## config.mk

```make
export PLATFORM = asap7
export DESIGN_NAME = ascon_state_select_reg_flat
export DESIGN_NICKNAME = d
export VERILOG_FILES = /design/src/rtl/ascon_state_select_reg_if.sv /design/src/rtl/ascon_state_select_reg.sv /design/src/flat_wrapper.sv
export SDC_FILE = /design/constraint.sdc
export NUM_CORES = 1
export LEC_CHECK = 0
export BUFFER_PORTS_ARGS = -buffer_cell BUFx4_ASAP7_75t_R
export CAP_MARGIN = 15
export CORE_AREA = 3 3 54.7 54.9
export CORNER = BC
export DETAILED_ROUTE_END_ITERATION = 16
export DIE_AREA = 0 0 57.7 57.9
export SLEW_MARGIN = 0
export SYNTH_ARGS = -nofsm -noshare
export SYNTH_HDL_FRONTEND = slang
export SYNTH_SLANG_ARGS = --single-unit
export TNS_END_PERCENT = 100
```

## constraint.sdc

```tcl
# times in ps, capacitances in fF
create_clock -name clock_i -period 300 [get_ports clock_i]
set_input_delay 60 -clock clock_i [delete_from_list [all_inputs] [get_ports clock_i]]
set_output_delay 60 -clock clock_i [all_outputs]
set_load 1 [all_outputs]
```

## src/rtl/ascon_state_select_reg_if.sv

```systemverilog
// Bus between the ASCON control FSM and the state-select register.
// The master drives candidate states and load/inject controls; the slave
// returns the registered state and its status flags.
interface ascon_state_select_reg_if #(
    parameter int NB_SRC   = 4,
    parameter int NB_WORDS = 5,
    parameter int WORD_W   = 64,
    parameter int CNT_W    = 8
) ();
    localparam int ST_W   = NB_WORDS * WORD_W;
    localparam int SEL_W  = (NB_SRC > 1) ? $clog2(NB_SRC) : 1;
    localparam int WSEL_W = (NB_WORDS > 1) ? $clog2(NB_WORDS) : 1;

    logic [NB_SRC*ST_W-1:0] src_i;
    logic [SEL_W-1:0]       sel_i;
    logic                   load_i;
    logic                   clear_i;
    logic                   inj_en_i;
    logic [WSEL_W-1:0]      inj_word_i;
    logic [WORD_W-1:0]      inj_data_i;
    logic [ST_W-1:0]        state_o;
    logic                   state_valid_o;
    logic                   sel_err_o;
    logic [CNT_W-1:0]       load_cnt_o;

    modport master (
        output src_i, sel_i, load_i, clear_i, inj_en_i, inj_word_i, inj_data_i,
        input  state_o, state_valid_o, sel_err_o, load_cnt_o
    );

    modport slave (
        input  src_i, sel_i, load_i, clear_i, inj_en_i, inj_word_i, inj_data_i,
        output state_o, state_valid_o, sel_err_o, load_cnt_o
    );
endinterface

```

## src/rtl/ascon_state_select_reg.sv

```systemverilog
// N-source ASCON state selector fused with the state register.
// Selects one candidate state, optionally XORs one data word into it, and
// registers the result. Tracks validity, counts accepted loads (saturating)
// and raises a sticky flag on out-of-range source or word indices.
module ascon_state_select_reg #(
    parameter int NB_SRC   = 4,
    parameter int NB_WORDS = 5,
    parameter int WORD_W   = 64,
    parameter int CNT_W    = 8
) (
    input  logic                   clock_i,
    input  logic                   resetb_i,
    ascon_state_select_reg_if.slave bus
);
    localparam int ST_W    = NB_WORDS * WORD_W;
    localparam int SEL_W   = (NB_SRC > 1) ? $clog2(NB_SRC) : 1;
    localparam int WSEL_W  = (NB_WORDS > 1) ? $clog2(NB_WORDS) : 1;
    localparam int SEL_PW  = SEL_W + 1;
    localparam int WSEL_PW = WSEL_W + 1;
    // Limits carry one extra bit so a power-of-2 count is representable.
    localparam logic [SEL_PW-1:0]  SRC_LIM  = SEL_PW'(NB_SRC);
    localparam logic [WSEL_PW-1:0] WORD_LIM = WSEL_PW'(NB_WORDS);

    typedef enum logic {EMPTY = 1'b0, VALID = 1'b1} fsm_t;

    fsm_t              fsm_p1, fsm_d;
    logic [ST_W-1:0]   state_p1, state_d;
    logic              sel_err_p1, sel_err_d;
    logic [CNT_W-1:0]  cnt_p1, cnt_d;
    logic [ST_W-1:0]   cand_p0;
    logic              sel_ok_p0;
    logic              inj_ok_p0;

    function automatic logic [CNT_W-1:0] sat_inc(input logic [CNT_W-1:0] c);
        return (c == {CNT_W{1'b1}}) ? c : c + 1'b1;
    endfunction

    function automatic logic [ST_W-1:0] inject(input logic [ST_W-1:0]   st,
                                               input logic [WSEL_W-1:0] idx,
                                               input logic [WORD_W-1:0] data);
        logic [ST_W-1:0] r;
        r = st;
        for (int w = 0; w < NB_WORDS; w++) begin
            if (idx == WSEL_W'(w)) begin
                r[w*WORD_W +: WORD_W] = st[w*WORD_W +: WORD_W] ^ data;
            end
        end
        return r;
    endfunction

    // Stage p0: index checks, source mux and optional word injection.
    always_comb begin
        sel_ok_p0 = ({1'b0, bus.sel_i} < SRC_LIM);
        inj_ok_p0 = ({1'b0, bus.inj_word_i} < WORD_LIM);
        cand_p0   = '0;
        for (int s = 0; s < NB_SRC; s++) begin
            if (bus.sel_i == SEL_W'(s)) begin
                cand_p0 = bus.src_i[s*ST_W +: ST_W];
            end
        end
        if (bus.inj_en_i && inj_ok_p0) begin
            cand_p0 = inject(cand_p0, bus.inj_word_i, bus.inj_data_i);
        end
    end

    // Next-state logic: clear beats load; an illegal source blocks the capture.
    always_comb begin
        fsm_d     = fsm_p1;
        state_d   = state_p1;
        sel_err_d = sel_err_p1;
        cnt_d     = cnt_p1;
        if (bus.clear_i) begin
            fsm_d     = EMPTY;
            state_d   = '0;
            sel_err_d = 1'b0;
            cnt_d     = '0;
        end else if (bus.load_i) begin
            if (sel_ok_p0) begin
                fsm_d   = VALID;
                state_d = cand_p0;
                cnt_d   = sat_inc(cnt_p1);
                if (bus.inj_en_i && !inj_ok_p0) begin
                    sel_err_d = 1'b1;
                end
            end else begin
                sel_err_d = 1'b1;
            end
        end
    end

    // Stage p1: state register and status; reset discards any pending capture.
    always_ff @(posedge clock_i or negedge resetb_i) begin
        if (!resetb_i) begin
            fsm_p1     <= EMPTY;
            state_p1   <= '0;
            sel_err_p1 <= 1'b0;
            cnt_p1     <= '0;
        end else begin
            fsm_p1     <= fsm_d;
            state_p1   <= state_d;
            sel_err_p1 <= sel_err_d;
            cnt_p1     <= cnt_d;
        end
    end

    assign bus.state_o       = state_p1;
    assign bus.state_valid_o = (fsm_p1 == VALID);
    assign bus.sel_err_o     = sel_err_p1;
    assign bus.load_cnt_o    = cnt_p1;
endmodule

```

## src/flat_wrapper.sv

```systemverilog
// flat-port wrapper written by rule: the top's interface ports become plain ports
module ascon_state_select_reg_flat 
#(
    parameter int NB_SRC   = 4,
    parameter int NB_WORDS = 5,
    parameter int WORD_W   = 64,
    parameter int CNT_W    = 8
)
  (clock_i, resetb_i, bus_src_i, bus_sel_i, bus_load_i, bus_clear_i, bus_inj_en_i, bus_inj_word_i, bus_inj_data_i, bus_state_o, bus_state_valid_o, bus_sel_err_o, bus_load_cnt_o);
  ascon_state_select_reg_if #(.NB_SRC(NB_SRC), .NB_WORDS(NB_WORDS), .WORD_W(WORD_W), .CNT_W(CNT_W)) bus_i ();
  input  logic clock_i;
  input  logic resetb_i;
  input wire logic [$bits(bus_i.src_i)-1:0] bus_src_i;
  input wire logic [$bits(bus_i.sel_i)-1:0] bus_sel_i;
  input wire logic [$bits(bus_i.load_i)-1:0] bus_load_i;
  input wire logic [$bits(bus_i.clear_i)-1:0] bus_clear_i;
  input wire logic [$bits(bus_i.inj_en_i)-1:0] bus_inj_en_i;
  input wire logic [$bits(bus_i.inj_word_i)-1:0] bus_inj_word_i;
  input wire logic [$bits(bus_i.inj_data_i)-1:0] bus_inj_data_i;
  output wire logic [$bits(bus_i.state_o)-1:0] bus_state_o;
  output wire logic [$bits(bus_i.state_valid_o)-1:0] bus_state_valid_o;
  output wire logic [$bits(bus_i.sel_err_o)-1:0] bus_sel_err_o;
  output wire logic [$bits(bus_i.load_cnt_o)-1:0] bus_load_cnt_o;
  assign bus_i.src_i = bus_src_i;
  assign bus_i.sel_i = bus_sel_i;
  assign bus_i.load_i = bus_load_i;
  assign bus_i.clear_i = bus_clear_i;
  assign bus_i.inj_en_i = bus_inj_en_i;
  assign bus_i.inj_word_i = bus_inj_word_i;
  assign bus_i.inj_data_i = bus_inj_data_i;
  assign bus_state_o = bus_i.state_o;
  assign bus_state_valid_o = bus_i.state_valid_o;
  assign bus_sel_err_o = bus_i.sel_err_o;
  assign bus_load_cnt_o = bus_i.load_cnt_o;
  ascon_state_select_reg #(.NB_SRC(NB_SRC), .NB_WORDS(NB_WORDS), .WORD_W(WORD_W), .CNT_W(CNT_W)) u_core (.clock_i(clock_i), .resetb_i(resetb_i), .bus(bus_i));
endmodule
```

# ---- Word-level counts from Yosys, hierarchy flattened
# Cells that the tools add are included.
dict set report totals {
  elab_cells 49
  inputBits 1354
  reg_bits 330
  out_inout_bits 330
}
dict set report classes {
  n_reduce_logical 9
  eq_ne 9
  muxes 20
  bitwise 5
  n_lt_le_gt_ge 1
  addsub 1
}
# op count
set op_table {}
lappend op_table {{$mux W320} 7}
lappend op_table {{$mux W64} 5}
lappend op_table {{$xor A64 B64 Y64} 5}
lappend op_table {{$mux W8} 3}
lappend op_table {{$add A8 B1 Y8 const B} 1}
lappend op_table {{$eq A8 B8 Y1 const B} 1}
lappend op_table {{$eq A3 B2 Y1 const B} 2}
lappend op_table {{$mux W1} 5}
lappend op_table {{$eq A2 B2 Y1 const B} 2}
lappend op_table {{$reduce_and A2 Y1} 2}
lappend op_table {{$reduce_bool A2 Y1} 2}
lappend op_table {{$eq A3 B1 Y1 const B} 1}
lappend op_table {{$eq A3 B3 Y1 const B} 1}
lappend op_table {{$logic_not A3 Y1} 1}
lappend op_table {{$lt A3 B3 Y1 const B} 1}
lappend op_table {{$eq A2 B1 Y1 const B} 1}
lappend op_table {{$logic_and A1 B1 Y1} 2}
lappend op_table {{$logic_not A2 Y1} 1}
lappend op_table {{$ne A2 B2 Y1 const B} 1}
lappend op_table {{$logic_not A1 Y1} 1}

# ---- Logic depth before layout (Yosys ltp)
# Gate-level depths: netlist (run 1).
dict set report depth {
  word_depth 10
  ltp_mapped 8
  ltp_nobuf 4
}

# ---- Worst setup path after synthesis (run 1)
# Ideal clock, no wire load.
dict set report synth_path {
  path_type {input to register}
  from {input bus_sel_i[0]}
  to {register u_core.state_p1[270], in the netlist u_core.bus.state_o[270]}
  t_arrival_ps 205.1
  path_buffers 4
  required_ps 285.2
  stages 8
  slack_ps 80.2
  setup_time_ps 14.8
  cell_sequence {BUFx6f -> BUFx12f -> BUFx3 -> BUFx2 -> NAND2x1 -> OA211x2 -> OA211x2 -> OA31x2}
}
dict set report synth_via {
  elab_chain_len 10
  elab_cells_between_ends 13
  classes_between {3 x eq/ne; 8 x mux; 1 x bitwise; 1 x reduce/logical}
}
# item line_no
set synth_rtl {}
lappend synth_rtl {{start, declared} flat_wrapper.sv:14} ;# input wire logic [$bits(bus_i.sel_i)-1:0] bus_sel_i;
lappend synth_rtl {{$logic_not A2 Y1} ascon_state_select_reg.sv:57} ;# if (bus.sel_i == SEL_W'(s)) begin
lappend synth_rtl {{$mux W320 (3 in series)} ascon_state_select_reg.sv:57}
lappend synth_rtl {{$mux W320 (*)} ascon_state_select_reg.sv:57}
lappend synth_rtl {{$xor A64 B64 Y64} ascon_state_select_reg.sv:45} ;# r[w*WORD_W +: WORD_W] = st[w*WORD_W +: WORD_W] ^ data;
lappend synth_rtl {{$mux W64} ascon_state_select_reg.sv:44} ;# if (idx == WSEL_W'(w)) begin
lappend synth_rtl {{$mux W320 (*)} ascon_state_select_reg.sv:61} ;# if (bus.inj_en_i && inj_ok_p0) begin
lappend synth_rtl {{$mux W320 (*)} ascon_state_select_reg.sv:77} ;# end else if (bus.load_i) begin
lappend synth_rtl {{$mux W320 (*)} ascon_state_select_reg.sv:72} ;# if (bus.clear_i) begin
lappend synth_rtl {{end signal, assigned} ascon_state_select_reg.sv:100} ;# state_p1 <= state_d;
lappend synth_rtl {{end, declared} ascon_state_select_reg.sv:27} ;# logic [ST_W-1:0] state_p1, state_d;
# Mark *: on every way between the ends. The rest lies on a longest branch, timed or not. The select of a mux whose other input is x is not followed.
# A chain may end at the register's enable or synchronous reset.

# ---- Final worst setup path (run 1)
dict set report layout_path {
  from {input bus_sel_i[1]}
  to {register u_core.state_p1[101], in the netlist u_core.bus.state_o[101]}
}
# Same word-level chain as after synthesis.

==> results of run 1 <==
==> Yosys cell counts <==
cell type	number	share of area
AND3x1_ASAP7_75t_R	5	0.00085
AND4x1_ASAP7_75t_R	6	0.0012
AND5x1_ASAP7_75t_R	1	0.00023
AO21x1_ASAP7_75t_R	261	0.044
AO31x2_ASAP7_75t_R	1	0.00045
AOI211x1_ASAP7_75t_R	65	0.022
AOI21x1_ASAP7_75t_R	2	0.00045
BUFx12f_ASAP7_75t_R	45	0.023
BUFx2_ASAP7_75t_R	360	0.051
BUFx3_ASAP7_75t_R	4	0.00068
BUFx4f_ASAP7_75t_R	4	0.00091
BUFx6f_ASAP7_75t_R	2	0.00057
DFFASRHQNx1_ASAP7_75t_R	330	0.24
INVx1_ASAP7_75t_R	1042	0.089
NAND2x1_ASAP7_75t_R	642	0.11
NAND3x1_ASAP7_75t_R	1	0.00031
NOR2x1_ASAP7_75t_R	258	0.044
OA211x2_ASAP7_75t_R	960	0.22
OA21x2_ASAP7_75t_R	323	0.064
OA31x2_ASAP7_75t_R	65	0.028
OR2x2_ASAP7_75t_R	3	0.00051
OR3x1_ASAP7_75t_R	2	0.00034
OR4x1_ASAP7_75t_R	5	0.00099
OR5x1_ASAP7_75t_R	256	0.058
TIEHIx1_ASAP7_75t_R	1	0.000085
==> logic make-up after synthesis <==
family,share of synthesized area
other,0.0000850
DFF,0.243
buffers and inverters,0.165
AOI/OAI and AO/OA,0.377
and+or+nand+nor,0.215
==> layer usage <==
metal	routed length (um)	share of wire	vias up
M7	1	0.000027	-
M6	173	0.0047	22
M5	4750	0.13	52
M4	7360	0.20	1379
M3	13900	0.38	6262
M2	10200	0.28	31900
M1	-	-	19600
==> area by class of cell <==
cell class              count  area share
repair buffers           1997       0.283
inverters                1042      0.0630
well taps                 575      0.0231
tie cells                 330      0.0199
flip-flops and latches    330       0.173
clock inverters            16     0.00360
multi-input cells        2856       0.421
clock buffers              25      0.0140
==> timing repair <==
action,in CTS,in global routing
endpoints found under the hold margin,134,0
gates resized for setup,0,0
hold buffers,37,0
==> per-stage QoR <==
step | util | instances | power [mW]
4_1_cts | 0.272 | 7171 | 6.15
3_3_place_gp | 0.266 | 7093 | 4.26
3_5_place_dp | 0.266 | 7093 | 4.27
5_1_grt | 0.272 | 7171 | 6.31
6_report | 0.272 | 7171 | 6.16
2_1_floorplan | - | 4973 | 2.90
==> critical path, cell delays in order <==
cell                 delay, ps
BUFx4_ASAP7_75t_R           19
INVx3_ASAP7_75t_R           10
BUFx6f_ASAP7_75t_R          17
BUFx6f_ASAP7_75t_R          34
OA211x2_ASAP7_75t_R         67
OR5x1_ASAP7_75t_R           33
OA211x2_ASAP7_75t_R         26
==> registers in the layout, summed over array words and instances (netlist names) <==
signal	flops
u_core.bus.state_o	320
u_core.bus.state_valid_o	1
u_core.bus.sel_err_o	1
u_core.bus.load_cnt_o	8
==> report_power, final <==
part	total [mW]	internal [mW]	leakage, nW	switching [mW]
sequential	1.35	1.32	36.1	0.0397
combinational	2.93	1.56	365	1.37
clock	1.87	1.07	11.8	0.802
total	6.16	3.94	413	2.21
==> how the worst max path moves through the flow <==
stage                                  from                 endpoint  cells after the start
floorplan                      bus_sel_i[0]  u_core.bus.state_o[270]                      8
global placement               bus_sel_i[1]   u_core.bus.state_o[34]                      7
detailed placement             bus_sel_i[1]  u_core.bus.state_o[165]                      7
CTS                 u_core.bus.state_o[217]         bus_state_o[217]                      2
global route                   bus_sel_i[1]  u_core.bus.state_o[101]                      7
finish                         bus_sel_i[1]  u_core.bus.state_o[101]                      7
==> impl_metrics.sql, run 1 <==
INSERT INTO impl_metrics (metric_group, metric, value, unit) VALUES
('min_path', 'worstHoldStart', 'bus_inj_data_i[41]', ''),
('logic_synthesis', 'post_synth_num_cell_types', '25', ''),
('power_and_ir_drop', 'ir_drop', '5.91', 'mV'),
('min_path', 'holdCritPathClass', 'in -> reg', ''),
('layout', 'multi_input_area', '305', 'sq um'),
('flow_run', 'timing.max_cap.violations', '0', ''),
('sta', 'worst-slew-pin-transition', '195', 'ps'),
('route', 'drt_iter0_markers', '1601', ''),
('layout', 'insertedDiodeCount', '0', ''),
('min_path', 'worstHoldEndpoint', 'u_core.bus.state_o[297]', ''),
('placement', 'dp_hpwl', '31.2', 'mm'),
('power_and_ir_drop', 'power-per-cell-area', '8490', 'nW/um^2'),
('clock_tree', 'worst_skew_pair.late_latency', '73', 'ps'),
('power_and_ir_drop', 'cellLeakagePower', '413', 'nW'),
('logic_synthesis', 'synth_cells', '4644', ''),
('sta', 'finalWorstPathRequiredPeriod', '278', 'ps'),
('placement', 'gp_weighted_congestion', '0.679', ''),
('placement', 'port-buffer-count', '1683', ''),
('global_routing', 'global_route.usage.total', '0.123', ''),
('floorplan', 'floorplan.die.height', '57.9', 'um'),
('setup_path', 'regToRegSetupSlack', '129', 'ps'),
('layout', 'seq_area', '125', 'sq um'),
('global_routing', 'first_global_vias', '50100', ''),
('clock_tree', 'cts.sink_count', '330', ''),
('sta', 'timing.final.crit_share', '0.925', ''),
('setup_path', 'criticalPathCategory', 'in -> reg', ''),
('min_path', 'timing.hold.worst_path_depth', '3', ''),
('setup_path', 'required', '370', 'ps'),
('route', 'avgViaCountPerCell', '8.25', ''),
('setup_path', 'r2r-start', 'u_core.bus.load_cnt_o[0]', ''),
('sta', 'setup_violations', '0', ''),
('sta', 'final.setup.tns', '0', 'ps'),
('layout', 'final.fill_count', '12300', ''),
('route', 'vias', '59200', ''),
('setup_path', 'cp_capture_type', 'register', ''),
('route', 'average_routed_wire_per_standard_cell', '5.08', 'um'),
('clock_tree', 'numCtsBuffers', '23', ''),
('layout', 'final_cell_area', '725', 'sq um'),
('setup_path', 'crit_start_category', 'input port', ''),
('sta', 'timing_max_transition_violations_final', '0', ''),
('floorplan', 'dieWidth', '57.7', 'um'),
('route', 'drt_pass1_iterations', '4', ''),
('clock_tree', 'clk_pin_slew', '16', 'ps'),
('logic_synthesis', 'synth.yosys.seq_area_share', '0.243', ''),
('setup_path', 'critical_path.reg2reg.endpoint', 'u_core.bus.load_cnt_o[4]', ''),
('setup_path', 'worst_ep_arrival_time', '348', 'ps'),
('layout', 'layout-area-overhead-vs-synth', '40.8', '%'),
('sta', 'setup_slack', '22.4', 'ps'),
('floorplan', 'die_area', '3340', 'sq um'),
('setup_path', 'depth_of_the_most_critical_reg_to_reg_path', '4', ''),
('route', 'route.detailed.drc', '0', ''),
('sta', 'max_freq', '3.60', 'GHz'),
('floorplan', 'fp-row-count', '191', ''),
('global_routing', 'grt.busiest_layer', 'M2', ''),
('logic_synthesis', 'syn-mean-instance-area', '0.111', 'sq um'),
('clock_tree', 'post_cts.repair.setup_buffers', '0', ''),
('floorplan', 'placeable_core_region', '2660', 'sq um'),
('placement', 'placed_area', '709', 'sq um'),
('sta', 'slew-limit-headroom', '0.389', ''),
('placement', 'placement.setup.worst_slack', '-5.67', 'ps'),
('run_status', 'run_status', 'complete, no violations', ''),
('global_routing', 'gr-usage-m3', '0.201', ''),
('layout', 'final_common_cell', 'BUFx4_ASAP7_75t_R', ''),
('sta', 'final_hold_viol_count', '0', ''),
('sta', 'final.setup_skew', '3.91', 'ps'),
('route', 'finalWirelength', '36.4', 'mm'),
('global_routing', 'grt_util_m2', '0.213', ''),
('layout', 'most-common-layout-cells', '1680 x BUFx4_ASAP7_75t_R, 1039 x INVx1_ASAP7_75t_R, 960 x OA211x2_ASAP7_75t_R, 642 x NAND2x1_ASAP7_75t_R', ''),
('floorplan', 'initial_utilization', '0.193', ''),
('sta', 'finalHoldWorstSlack', '19.1', 'ps'),
('logic_synthesis', 'syn-cell-area', '515', 'sq um');
No activity file was read; power rests on OpenSTA's default activity.
==> run 2: changes to the inputs <==
--- a/config.mk
+++ b/config.mk
@@ -6,11 +6,12 @@
 export NUM_CORES = 1
 export LEC_CHECK = 0
 export BUFFER_PORTS_ARGS = -buffer_cell BUFx4_ASAP7_75t_R
-export CAP_MARGIN = 15
-export CORE_AREA = 3 3 54.7 54.9
+export CAP_MARGIN = 20
+export CORE_AREA = 2 2 55.2 55.4
 export CORNER = BC
 export DETAILED_ROUTE_END_ITERATION = 16
-export DIE_AREA = 0 0 57.7 57.9
+export DIE_AREA = 0 0 57.2 57.4
+export REMOVE_ABC_BUFFERS = 1
 export SLEW_MARGIN = 0
 export SYNTH_ARGS = -nofsm -noshare
 export SYNTH_HDL_FRONTEND = slang
==> run 2 against run 1 <==
  * The run now ends with setup timing unresolved
  * Sequential cell count did not move
  * Sequential share of layout area increased by 0.088 points
  * Critical path depth decreased by 1
  * Clock skew shrank 0.18 ps
  * Clock power barely moved
  * Utilization fell by 1.7 points
  * Via count fell by 1.1%
  * Design area down 0.51%
  * Global-route usage down 0.48 points
  * Total power shrank 0.73%
  * Sequential power is essentially flat
  * Critical endpoint is now u_core.bus.state_o[35]
  * Highest routed layer unchanged
==> impl_metrics.sql, run 2 (same netlist as run 1, synthesis figures left out) <==
INSERT INTO impl_metrics (metric_group, metric, value, unit) VALUES
('min_path', 'holdCritPathClass', 'in -> async', ''),
('power_and_ir_drop', 'power-per-cell-area', '8480', 'nW/um^2'),
('floorplan', 'fp-row-count', '197', ''),
('setup_path', 'criticalPathCategory', 'in -> reg', ''),
('run_status', 'run_status', 'finished with violations', ''),
('route', 'finalWirelength', '34.4', 'mm'),
('sta', 'rsz0062_at_grt', 'no', ''),
('clock_tree', 'cts.htree.levels', '1', ''),
('route', 'drt_iter0_markers', '1460', ''),
('route', 'vias', '58500', ''),
('sta', 'final.setup.tns', '-12.3', 'ps'),
('power_and_ir_drop', 'design_power_total', '6.11', 'mW'),
('sta', 'final.setup_skew', '3.73', 'ps'),
('sta', 'max_freq', '3.25', 'GHz'),
('floorplan', 'dieWidth', '57.2', 'um'),
('setup_path', 'worst_ep_arrival_time', '370', 'ps'),
('setup_path', 'depth_of_the_most_critical_reg_to_reg_path', '4', ''),
('global_routing', 'gr-usage-m4', '0.0959', ''),
('setup_path', 'critPathMaxStageDelay', '60', 'ps'),
('sta', 'finalWorstPathRequiredPeriod', '308', 'ps'),
('clock_tree', 'cts_tree', 'done', ''),
('sta', 'setup_slack', '-8.06', 'ps'),
('route', 'drt_pass1_iterations', '6', ''),
('setup_path', 'timing.critical_path.slowest_stage_cell', 'OA211x2_ASAP7_75t_R', ''),
('placement', 'post-place-cells', '7048', ''),
('setup_path', 'critical_path.reg2reg.endpoint', 'u_core.bus.load_cnt_o[4]', ''),
('global_routing', 'first_global_vias', '49800', ''),
('route', 'average_routed_wire_per_standard_cell', '4.81', 'um'),
('floorplan', 'initial_utilization', '0.182', ''),
('placement', 'port-buffer-count', '1683', ''),
('clock_tree', 'worst_skew_pair.late_latency', '70', 'ps'),
('setup_path', 'regToRegSetupSlack', '128', 'ps'),
('sta', 'final_hold_viol_count', '0', ''),
('setup_path', 'cp_capture_type', 'register', ''),
('global_routing', 'grt_first_pass_wirelength', '43.6', 'mm'),
('clock_tree', 'numCtsBuffers', '23', ''),
('power_and_ir_drop', 'cellLeakagePower', '410', 'nW'),
('flow_run', 'timing.max_cap.violations', '0', ''),
('global_routing', 'maximum_number_of_pins_on_one_net_before_global_route_repair', '134', ''),
('global_routing', 'gr-total-overflow', '0', ''),
('placement', 'dp_hpwl', '29.0', 'mm'),
('global_routing', 'grt.busiest_layer', 'M2', ''),
('sta', 'slew-limit-headroom', '0.202', ''),
('layout', 'layout-area-overhead-vs-synth', '40.1', '%'),
('floorplan', 'io_pins', '1684', ''),
('route', 'avgViaCountPerCell', '8.19', ''),
('setup_path', 'crit_fanout', '60', ''),
('sta', 'setup_violations', '3', ''),
('sta', 'worst-slew-pin-transition', '255', 'ps'),
('floorplan', 'floorplan.die.height', '57.4', 'um'),
('route', 'drtAntennaViolNets', '0', ''),
('clock_tree', 'clk_pin_slew', '17', 'ps'),
('layout', 'final_common_cell', 'BUFx4_ASAP7_75t_R', ''),
('layout', 'instances_no_fill', '7152', ''),
('layout', 'insertedDiodeCount', '0', ''),
('layout', 'num-nets-final', '7899', ''),
('setup_path', 'crit_chain', 'BUFx12, BUFx24, BUFx24, OA211x2, OR5x1, OA211x2', ''),
('layout', 'final.fill_count', '12800', ''),
('run_status', 'violations', 'setup timing', ''),
('power_and_ir_drop', 'ir_drop', '6.40', 'mV'),
('global_routing', 'gr-usage-m3', '0.197', ''),
('layout', 'final_cell_area', '721', 'sq um'),
('sta', 'timing_max_transition_violations_final', '0', ''),
('floorplan', 'die_area', '3280', 'sq um'),
('floorplan', 'placeable_core_region', '2830', 'sq um'),
('clock_tree', 'cts_buffer_depth', '3', ''),
('setup_path', 'r2r-start', 'u_core.bus.load_cnt_o[0]', ''),
('layout', 'most-common-layout-cells', '1680 x BUFx4_ASAP7_75t_R, 1039 x INVx1_ASAP7_75t_R, 960 x OA211x2_ASAP7_75t_R, 638 x NAND2x1_ASAP7_75t_R', ''),
('clock_tree', 'cts.sink_count', '330', ''),
('sta', 'timing.final.crit_share', '1.03', ''),
('layout', 'largest_reg_flops', '320', ''),
('global_routing', 'global_route.usage.total', '0.118', ''),
('setup_path', 'required', '362', 'ps'),
('placement', 'gp_weighted_congestion', '0.694', ''),
('placement', 'placed_area', '704', 'sq um'),
('global_routing', 'grt_util_m2', '0.221', ''),
('layout', 'fraction_of_final_layout_cells_with_drive_strength_greater_than_1', '0.514', ''),
('setup_path', 'crit_start_category', 'input port', ''),
('clock_tree', 'root_buffer', 'BUFx16f_ASAP7_75t_R', ''),
('layout', 'fin_util', '0.255', ''),
('route', 'route.detailed.drc', '0', '');
[run 2: cell count changes in the layout (fill, tap and decap cells not counted), moves of 4 or more]
cell                 change
BUFx3_ASAP7_75t_R       -33
BUFx6f_ASAP7_75t_R      -25
BUFx2_ASAP7_75t_R       +24
INVx5_ASAP7_75t_R        -4
NAND2x1_ASAP7_75t_R      -4
NAND2x2_ASAP7_75t_R      +4
[run 2: per-stage QoR]
step           setup slack [ps]  hold slack [ps]
3_3_place_gp              -41.1             41.4
2_1_floorplan              -936             40.2
4_1_cts                    27.6           0.0374
5_1_grt                    10.7             12.2
6_report                  -8.06             19.8
3_5_place_dp              -54.9             42.7
[run 2: worst max-delay path: cells and delay by family]
family,cells,cell delay (ps)
AO/OA/AOI/OAI,2,86
buffers and inverters,3,88
AND/OR/NAND/NOR,1,33
[run 2: layout make-up]
cell class                      count  area, sq um  area share
Clock buffer                       33         11.1      0.0154
Tap cell                          593         17.3      0.0240
Multi-Input combinational cell   2856          305       0.423
Clock inverter                      6        0.700    0.000971
Tie cell                          330         14.4      0.0200
Inverter                         1042         45.7      0.0633
Sequential cell                   330          125       0.173
Timing Repair Buffer             1962          202       0.280
[run 2: routing by layer]
metal / wire length (um) / share of wire
M2: 10300 / 0.30
M3: 13400 / 0.39
M6: 162 / 0.0047
M4: 6710 / 0.19
M5: 3860 / 0.11
M7: 64 / 0.0019
[run 2: worst max-delay path by stage]
stage	start	end	slack (ps)	depth (start not counted)
final	bus_sel_i[0]	u_core.bus.state_o[35]	-8	6
after global routing	bus_sel_i[0]	u_core.bus.state_o[35]	11	6
after CTS	bus_sel_i[0]	u_core.bus.state_o[99]	28	6
after detailed placement	bus_sel_i[0]	u_core.bus.state_o[99]	-55	6
after global placement	bus_sel_i[0]	u_core.bus.state_o[99]	-41	6
after floorplan	bus_load_i	u_core.bus.state_o[256]	-936	2
[run 2: repair_timing]
| action | 4_1_cts | 5_1_grt |
|---|---|---|
| gates resized for setup | 0 | 4 |
| setup buffers | 0 | 8 |
| endpoints found under the setup margin | 0 | 14 |
| hold buffers | 55 | 0 |
| endpoints found under the hold margin | 127 | 0 |
[run 2: power by group]
group / switching [mW] / internal (mW) / leakage [nW]
Combinational: 1.37 / 1.54 / 362
Clock: 0.729 / 1.12 / 11.7
Sequential: 0.0391 / 1.32 / 36.1
Total: 2.14 / 3.97 / 410
